--- src/rtl/mm_pkg.sv ---
// Shared definitions for the matrix-multiply datapath blocks:
// collector FSM encoding, saturating-add widths and index sizing.
package mm_pkg;

  typedef enum logic [1:0] {
    ST_IDLE    = 2'd0,
    ST_COLLECT = 2'd1,
    ST_DRAIN   = 2'd2
  } state_t;

  // One guard bit is enough to detect overflow of a two-operand signed add.
  localparam int SatGuardBits = 1;

  // Counter width for n positions; never below one bit so degenerate sizes still elaborate.
  function automatic int idx_bits(input int n);
    return (n > 1) ? $clog2(n) : 1;
  endfunction

endpackage

--- src/rtl/psum_collector_if.sv ---
// Bus between the systolic array / downstream consumer and psum_collector.
interface psum_collector_if #(
  parameter int PsumWidth = 16
);
  // Handshakes: psumValid is a one-sided strobe (the collector has no stall path),
  // a psum transfers on every rising edge with psumValid=1 in COLLECT. outData
  // transfers on a rising edge where outValid && outReady; while outValid=1 and
  // outReady=0 the collector holds outData and outValid unchanged.
  logic                 start;
  logic                 psumValid;
  logic [PsumWidth-1:0] psumIn;
  logic                 outValid;
  logic [PsumWidth-1:0] outData;
  logic                 outReady;
  logic                 busy;
  logic                 done;
  logic                 protoErr;

  modport master (
    output start, psumValid, psumIn, outReady,
    input  outValid, outData, busy, done, protoErr
  );

  modport slave (
    input  start, psumValid, psumIn, outReady,
    output outValid, outData, busy, done, protoErr
  );

endinterface

--- src/rtl/sat_add.sv ---
// Two's-complement adder that clamps to the representable range instead of wrapping.
module sat_add
  import mm_pkg::*;
#(
  parameter int PsumWidth = 16
) (
  input  logic [PsumWidth-1:0] a,
  input  logic [PsumWidth-1:0] b,
  output logic [PsumWidth-1:0] y
);

  localparam int SumW = PsumWidth + SatGuardBits;
  localparam logic [PsumWidth-1:0] MaxVal = {1'b0, {(PsumWidth-1){1'b1}}};
  localparam logic [PsumWidth-1:0] MinVal = {1'b1, {(PsumWidth-1){1'b0}}};

  logic [SumW-1:0] sum;

  always_comb begin
    sum = {a[PsumWidth-1], a} + {b[PsumWidth-1], b};
    y   = sum[PsumWidth-1:0];
    // Guard bit disagreeing with the result sign bit means the add overflowed.
    if (sum[SumW-1] != sum[SumW-2]) begin
      y = sum[SumW-1] ? MinVal : MaxVal;
    end
  end

endmodule

--- src/rtl/psum_collector.sv ---
// Accumulates Passes partial-sum passes of Height rows into a local buffer,
// then drains the results with a valid/ready output.
module psum_collector
  import mm_pkg::*;
#(
  parameter int Height    = 4,
  parameter int PsumWidth = 16,
  parameter int Passes    = 2
) (
  input  logic                   clk,
  input  logic                   rst,
  psum_collector_if.slave        bus,
  output state_t                 dbg_state
);

  localparam int IdxW  = idx_bits(Height);
  localparam int PassW = idx_bits(Passes);
  localparam logic [IdxW-1:0]  LastIdx  = IdxW'(Height - 1);
  localparam logic [PassW-1:0] LastPass = PassW'(Passes - 1);

  state_t               state;
  logic [IdxW-1:0]      wr_idx;
  logic [IdxW-1:0]      rd_idx;
  logic [PassW-1:0]     pass_cnt;
  logic [PsumWidth-1:0] psum_buf [Height];
  logic [PsumWidth-1:0] sat_y;
  logic [PsumWidth-1:0] wr_val;
  logic [IdxW-1:0]      rd_nxt;
  logic                 buf_we;
  logic                 out_valid_q;
  logic [PsumWidth-1:0] out_data_q;
  logic                 done_q;
  logic                 proto_err_q;

  sat_add #(.PsumWidth(PsumWidth)) u_sat_add (
    .a (psum_buf[wr_idx]),
    .b (bus.psumIn),
    .y (sat_y)
  );

  always_comb begin
    wr_val = (pass_cnt == '0) ? bus.psumIn : sat_y;
    buf_we = (state == ST_COLLECT) && bus.psumValid;
    rd_nxt = rd_idx + 1'b1;
  end

  // Buffer has no reset: it is always fully rewritten by pass 0 before any readback.
  always_ff @(posedge clk) begin
    if (buf_we) begin
      psum_buf[wr_idx] <= wr_val;
    end
  end

  always_ff @(posedge clk or posedge rst) begin
    if (rst) begin
      state       <= ST_IDLE;
      wr_idx      <= '0;
      rd_idx      <= '0;
      pass_cnt    <= '0;
      out_valid_q <= 1'b0;
      out_data_q  <= '0;
      done_q      <= 1'b0;
      proto_err_q <= 1'b0;
    end else begin
      done_q <= 1'b0;
      case (state)
        ST_IDLE: begin
          if (bus.psumValid) begin
            proto_err_q <= 1'b1;
          end
          if (bus.start) begin
            state    <= ST_COLLECT;
            wr_idx   <= '0;
            rd_idx   <= '0;
            pass_cnt <= '0;
          end
        end

        ST_COLLECT: begin
          if (bus.start) begin
            proto_err_q <= 1'b1;
          end
          if (bus.psumValid) begin
            if (wr_idx == LastIdx) begin
              wr_idx <= '0;
              if (pass_cnt == LastPass) begin
                state       <= ST_DRAIN;
                out_valid_q <= 1'b1;
                // Row 0 may be the very entry written on this edge when Height is 1.
                out_data_q  <= (LastIdx == '0) ? wr_val : psum_buf[0];
              end else begin
                pass_cnt <= pass_cnt + 1'b1;
              end
            end else begin
              wr_idx <= wr_idx + 1'b1;
            end
          end
        end

        ST_DRAIN: begin
          if (bus.start || bus.psumValid) begin
            proto_err_q <= 1'b1;
          end
          if (out_valid_q && bus.outReady) begin
            if (rd_idx == LastIdx) begin
              state       <= ST_IDLE;
              out_valid_q <= 1'b0;
              done_q      <= 1'b1;
            end else begin
              rd_idx     <= rd_nxt;
              out_data_q <= psum_buf[rd_nxt];
            end
          end
        end

        default: begin
          state       <= ST_IDLE;
          out_valid_q <= 1'b0;
        end
      endcase
    end
  end

  assign bus.outValid = out_valid_q;
  assign bus.outData  = out_data_q;
  assign bus.busy     = (state == ST_COLLECT) || (state == ST_DRAIN);
  assign bus.done     = done_q;
  assign bus.protoErr = proto_err_q;
  assign dbg_state    = state;

endmodule

--- src/flat_wrapper.sv ---
// flat-port wrapper written by rule: the top's interface ports become plain ports
module psum_collector_flat import mm_pkg::*;
#(
  parameter int Height    = 4,
  parameter int PsumWidth = 16,
  parameter int Passes    = 2
)
  (clk, rst, dbg_state, bus_start, bus_psumValid, bus_psumIn, bus_outReady, bus_outValid, bus_outData, bus_busy, bus_done, bus_protoErr);
  psum_collector_if #(.PsumWidth(PsumWidth)) bus_i ();
  input  logic clk;
  input  logic rst;
  output state_t dbg_state;
  input wire logic [$bits(bus_i.start)-1:0] bus_start;
  input wire logic [$bits(bus_i.psumValid)-1:0] bus_psumValid;
  input wire logic [$bits(bus_i.psumIn)-1:0] bus_psumIn;
  input wire logic [$bits(bus_i.outReady)-1:0] bus_outReady;
  output wire logic [$bits(bus_i.outValid)-1:0] bus_outValid;
  output wire logic [$bits(bus_i.outData)-1:0] bus_outData;
  output wire logic [$bits(bus_i.busy)-1:0] bus_busy;
  output wire logic [$bits(bus_i.done)-1:0] bus_done;
  output wire logic [$bits(bus_i.protoErr)-1:0] bus_protoErr;
  assign bus_i.start = bus_start;
  assign bus_i.psumValid = bus_psumValid;
  assign bus_i.psumIn = bus_psumIn;
  assign bus_i.outReady = bus_outReady;
  assign bus_outValid = bus_i.outValid;
  assign bus_outData = bus_i.outData;
  assign bus_busy = bus_i.busy;
  assign bus_done = bus_i.done;
  assign bus_protoErr = bus_i.protoErr;
  psum_collector #(.Height(Height), .PsumWidth(PsumWidth), .Passes(Passes)) u_core (.clk(clk), .rst(rst), .bus(bus_i), .dbg_state(dbg_state));
endmodule
--- config.mk ---
export PLATFORM = ihp-sg13g2
export DESIGN_NAME = psum_collector_flat
export DESIGN_NICKNAME = d
export VERILOG_FILES = /design/src/rtl/mm_pkg.sv /design/src/rtl/psum_collector_if.sv /design/src/rtl/sat_add.sv /design/src/rtl/psum_collector.sv /design/src/flat_wrapper.sv
export SDC_FILE = /design/constraint.sdc
export NUM_CORES = 1
export LEC_CHECK = 0
export ABC_AREA = 1
export BUFFER_PORTS_ARGS = -buffer_cell sg13g2_buf_1
export CORE_MARGIN = 25
export CORE_UTILIZATION = 30
export CTS_CLUSTER_DIAMETER = 120
export CTS_CLUSTER_SIZE = 8
export DETAILED_ROUTE_END_ITERATION = 6
export PLACE_DENSITY_LB_ADDON = 0.3
export SLEW_MARGIN = 20
export SYNTH_ARGS = -nofsm -noshare
export SYNTH_HDL_FRONTEND = slang
export SYNTH_SLANG_ARGS = --single-unit
--- constraint.sdc ---
create_clock -name clk -period 3.6 [get_ports clk]
set_clock_uncertainty 0.1 [all_clocks]
set_input_delay 0.72 -clock clk [delete_from_list [all_inputs] [get_ports clk]]
set_output_delay 0.72 -clock clk [all_outputs]
set_load 0.03 [all_outputs]
==> results of run 1 <==
## final cells by class
type	instances	area (um2)	share of cell area
clock buffers	17	749	0.0647
inverters	81	457	0.0395
flip-flops and latches	90	4410	0.381
tie cells	64	464	0.0401
clock inverters	6	32.7	0.00282
multi-input cells	561	4860	0.419
repair buffers	85	617	0.0532
## cell families after synthesis
| group | share of synthesized area |
|---|---|
| simple gates | 0.345 |
| compound gates | 0.117 |
| buf+inv | 0.0814 |
| flops | 0.437 |
| xor+xnor | 0.0144 |
| mux | 0.00539 |
| other cells | 0.000719 |
## flip-flops by register name (all words and copies together), names as in the netlist
name	cells
u_core.pass_cnt	1
u_core.psum_buf	64
u_core.bus.protoErr	1
u_core.rd_idx	2
u_core.wr_idx	2
u_core.bus.done	1
u_core.bus.outValid	1
u_core.dbg_state	2
u_core.bus.outData	16
## synthesized netlist by cell type, drive strengths merged
master and instances:
a21oi 20, a221oi 1, a22oi 36, and2 7, buf 31, dfrbpq 90, inv 81, mux2 3
nand2 258, nand2b 6, nand3 91, nand4 1, nor2 43, nor2b 16, nor3 4, o21ai 65
tiehi 1, xnor2 4, xor2 6
## worst min-delay path, stage by stage (launching register included)
cell and delay, ns:
dfrbpq_1 0.17, inv_1 0.04, o21ai_1 0.05
## power by group through the flow
stage          Sequential, mW  Combinational (mW)  Clock (mW)
6_report                 2.19                1.92       0.987
5_1_grt                  2.23                2.17        1.03
4_1_cts                  2.19                1.94       0.999
3_5_place_dp             2.20                1.93           0
3_3_place_gp             2.20                1.92           0
2_1_floorplan            2.20                1.45           0
## metrics by stage
| step | setup WS [ns] | hold slack, ns | cells | power (mW) | util |
|---|---|---|---|---|---|
| 2_1_floorplan | 1.23 | 0.171 | 827 | 3.65 | - |
| 3_3_place_gp | 0.694 | 0.184 | 881 | 4.12 | 0.326 |
| 3_5_place_dp | 0.658 | 0.188 | 881 | 4.13 | 0.326 |
| 4_1_cts | 0.728 | 0.198 | 904 | 5.12 | 0.349 |
| 5_1_grt | 0.409 | 0.209 | 904 | 5.43 | 0.349 |
| 6_report | 0.732 | 0.193 | 904 | 5.10 | 0.349 |
## layer usage
metal   global-route usage  wire (um)
Metal2               0.120      10600
Metal3              0.0989      11200
Metal4                   0        189
Metal5                   0          2
## how the worst max path moves through the flow
stage,from,to,depth (start not counted)
global route,u_core.wr_idx[1],u_core.psum_buf[1][9],27
CTS,u_core.wr_idx[1],u_core.psum_buf[2][9],27
detailed placement,bus_psumIn[0],u_core.psum_buf[2][9],24
floorplan,bus_psumIn[0],u_core.psum_buf[3][11],23
global placement,bus_psumIn[0],u_core.psum_buf[1][11],24
finish,u_core.wr_idx[1],u_core.psum_buf[2][9],27
==> metrics, run 1 <==
status finished, violations left; failing checks fanout limit; I/O pin total 43; Worst R2R Path Depth 27; vias in the first global route around 5,200; dominant cells by area after synthesis dfrbpq_1 44%, nand2_1 16%, nand3_1 8.2%; Worst-Margin Slew approximately 0.36 ns; TritonCTS Buffers 17; Tap Count 0; routed vias/inst around 5.6; Detailed Route WL about 22,000 um; worst skew pair latency about 0.3 ns; Starting Density 0.304; Slowest-stage cell, CP dfrbpq_1; DRT iter0 DRCs about 180; nets@finish about 900; share of the synthesized area in the top cell type 0.437; total grt overflow 0; RePlAce Congestion approximately 0.5; WHS Path Cells 2; clock root cell buf_8; power share of the sequential group 0.429; largest net degree at the start of global routing 17; Cell Area, Synth 10,100 um2; fin crit period ~2.9 ns; Peak VDD IR 0.00957 V; most used cell, CP nand2_2; fmax ~0.35 GHz; net load switching power 1.79 mW; Setup crit start kind register; max-fanout violation count 1; max cap viols 0; DRC 0; critical path arrival about 3.0 ns; DRT Pass-1 Iters 4; post-CTS setup buffer count 0; RSZ-0062 raised after global routing no; die height about 230 um; port bufs between 40 and 50; final setup fails 0; Mapped Cells between 700 and 800; total track usage 0.0543; DRT antenna net count 0; critical path's largest stage delay about 0.28 ns; hold_buf cts 0; synth warn 1; ANT cells 0; count of final max-slew check failures 0; Final Instance Area 11,600 um2; reg2reg start u_core.wr_idx[1]; clk buf depth 2; total core area roughly 33,000 um2; kind of cell adding the most delay to the critical path simple AND/OR/NAND/NOR gates; die area between 50,000 and 60,000 um2; reg-to-reg endpoint u_core.psum_buf[2][9]; Placed Area 10,800 um2; Int Pwr 3.30 mW; synthesized area per cell 13.2 um2; number of gates resized after cts 0; commonest non-fill, non-tap cell in the layout nand2_1; via count 5,042; Die X approximately 230 um; Hold Crit Endpoint u_core.bus.outData[13]; Worst Path Max Fanout 8; Reg2Reg Setup Slack between 0.7 and 0.8 ns; hold path startpoint u_core.bus.outData[13]; most frequent cells in the layout 221 x nand2_1, 91 x nand3_1, 90 x dfrbpq_1; per-cell routed wire length between 20 and 25 um; share of total power in the clock network 0.194; Synth Register Bits 90; post-synth cell types 28; share of layout cells above drive strength 1 0.0719; sequential fraction of the synthesis area 0.437; Cell Pwr Density approximately 440 nW/um2; CP endpoint kind register; wire length of the first global-routing pass ~34,000 um; CP Buf/Inv Count 2; H-tree depth 4; switching part of the total power 0.352; antenna violations before repair 0; Gate power share 0.377; TritonCTS clock tree built; Final Hold Vio Count 0; fillcell total about 2,300; type of the most critical hold path register to register; P&R area growth vs syn 14.8%; setup tns final 0 ns; critical path required time about 3.7 ns; largest area contributor in the netlist dfrbpq_1; Tcrit/Tclk final 0.797; register clock-pin slew on the reported worst setup and hold paths 0.03 ns; Slew headroom 0.857; Row Count 48; post-DP HPWL roughly 18,000 um; critical path type register to register; LEAKAGE around 1400 nW; CTS Sinks 90
Note: power is estimated with default switching activity, not from simulation.
==> inputs of run 2 (changes only) <==
Clock period 3.6 ns to 2.35 ns, I/O delays scaled along.
==> run 2 against run 1 <==
Effect of this change: routed wire length up 6.8%; the flow finishes with violations (fanout limit, setup timing); hold slack worse by 0.00066 ns; maximum frequency up 15%; flip-flop and latch count unchanged; final cell count up 13%; critical path depth down 2; sequential power up 53%; utilization up 3.0 points; count of clock-buffer cells in the layout unchanged; setup slack worse by 0.88 ns; power up 66%; non-clock buffer count up 121.
==> metrics, run 2 (synthesis gave the netlist of run 1 again) <==
critical path's largest stage delay about 0.24 ns; critical path type register to register; Peak VDD IR 0.0254 V; vias in the first global route roughly 5,800; ANT cells 0; RePlAce Congestion roughly 0.49; worst skew pair latency 0.31 ns; max-fanout violation count 1; area of the multi-input gates around 4900 um2; Placed Area about 11,000 um2; Slew headroom 0.854; status finished, violations left; port bufs between 40 and 50; nets@finish ~1,000; Slowest-stage cell, CP dfrbpq_2; FF+latch area around 4400 um2; DRT antenna net count 0; max cap viols 0; clk buf depth 2; I/O pin total between 40 and 50; Worst-Margin Slew 0.366 ns; LEAKAGE between 1000 and 1500 nW; Final Instance Area 12,600 um2; hold slack 0.192 ns; largest net degree at the start of global routing 17; DRT iter0 DRCs around 240; Die X between 200 and 250 um; max reg flops 64; final setup fails 64; fin cells slightly above 1,000; Cell Pwr Density about 670 nW/um2; Detailed Route WL 23,500 um; Tcrit/Tclk final 1.06; post-DP HPWL 19,000 um; H-tree depth 4; total track usage 0.0595; most used cell, CP nand2_2; most frequent cells in the layout 212 x nand2_1, 195 x buf_1, 91 x nand3_1; type of the most critical hold path register to register; total core area 33,200 um2; hold path startpoint u_core.psum_buf[0][10]; setup tns final -5.59 ns; commonest non-fill, non-tap cell in the layout nand2_1; Critical Path Source u_core.wr_idx[1]; fmax roughly 0.4 GHz; share of layout cells above drive strength 1 0.0878; via count between 5,000 and 6,000; Starting Density 0.304; antenna violations before repair 0; RSZ-0062 raised after global routing yes; count of final max-slew check failures 0; TritonCTS Buffers 17; hold_buf cts 0; TritonCTS clock tree built; # placed instances 950; DRT Pass-1 Iters 4; Row Count 48; worst setup margin -0.153 ns; register clock-pin slew on the reported worst setup and hold paths 0.03 ns; die area approximately 54,000 um2; Tap Count 0; DRC 0; Final Hold Vio Count 0; Biggest register u_core.psum_buf; failing checks fanout limit, setup timing; critical path required time 2.42 ns; wire length of the first global-routing pass ~37,000 um; per-cell routed wire length approximately 23 um; total grt overflow 0; Worst Path Max Fanout 8; CP endpoint kind register; CTS Sinks 90; P&R area growth vs syn 24.7%; Setup crit start kind register; reg2reg start u_core.wr_idx[1]; fin crit period 2.50 ns; fillcell total approximately 2,200; critical path arrival 2.57 ns; routed vias/inst between 5 and 6; die height 233 um; clock root cell buf_8
-- run 2: cell types whose count changed in the layout (fill, tap and decap cells not counted) --
cell      change
buf_1       +110
nor2_2        +1
nand2_2       +9
nand2_1       -9
buf_4         +2
buf_8         +3
buf_2         +6
nor2b_1       -1
nor2_1        -1
nor3_1        -1
nor2b_2       +1
nor3_2        +1
dfrbpq_2      +2
dfrbpq_1      -2
-- run 2: cell type report --
type,count,area share
flip-flops and latches,90,0.350
inverters,81,0.0363
clock buffers,17,0.0595
repair buffers,206,0.125
tie cells,64,0.0369
multi-input cells,561,0.390
clock inverters,6,0.00259
-- run 2: worst paths after layout --
check / to / slack [ns] / cells after the start
min in group asynchronous: u_core.bus.outData[0] / 0.31 / 2
worst max-delay path: u_core.psum_buf[1][13] / -0.15 / 25
worst max register to register: u_core.psum_buf[1][13] / -0.15 / 25
worst min register to register: u_core.psum_buf[0][10] / 0.19 / 2
worst min-delay path: u_core.psum_buf[0][10] / 0.19 / 2
max in group asynchronous: u_core.bus.outData[11] / 1.36 / 4
-- run 2: report_power, final --
part,switching (mW),internal [mW],total [mW]
logic,2.16,1.43,3.60
registers,0.325,3.02,3.34
clock network,0.481,1.03,1.51
-- run 2: what timing repair did --
action	in CTS	in global routing
endpoints found under the setup margin	64	64
pin swaps	3	11
setup buffers	53	2
resized for setup	8	10
-- run 2: through the flow --
stage          total power [mW]   util  worst slack (ns)
2_1_floorplan              5.59      -             0.160
3_3_place_gp               6.57  0.342            -0.200
3_5_place_dp               6.59  0.342            -0.216
4_1_cts                    8.42  0.378            -0.132
5_1_grt                    9.10  0.379            -0.454
6_report                   8.45  0.379            -0.153
-- run 2: routing by layer --
layer	part of all wire	track usage	wire [um]
Metal5	0	0	0
Metal3	0.50	0.107	11900
Metal2	0.47	0.133	11000
Metal4	0.028	0.000399	656
-- run 2: worst max-delay path: cells and delay by family, from the launching register on --
kind,cells,cell delay [ns]
and+or+nand+nor,15,1.16
AOI/OAI and AO/OA,3,0.25
buffers and inverters,7,0.62
DFF,1,0.24
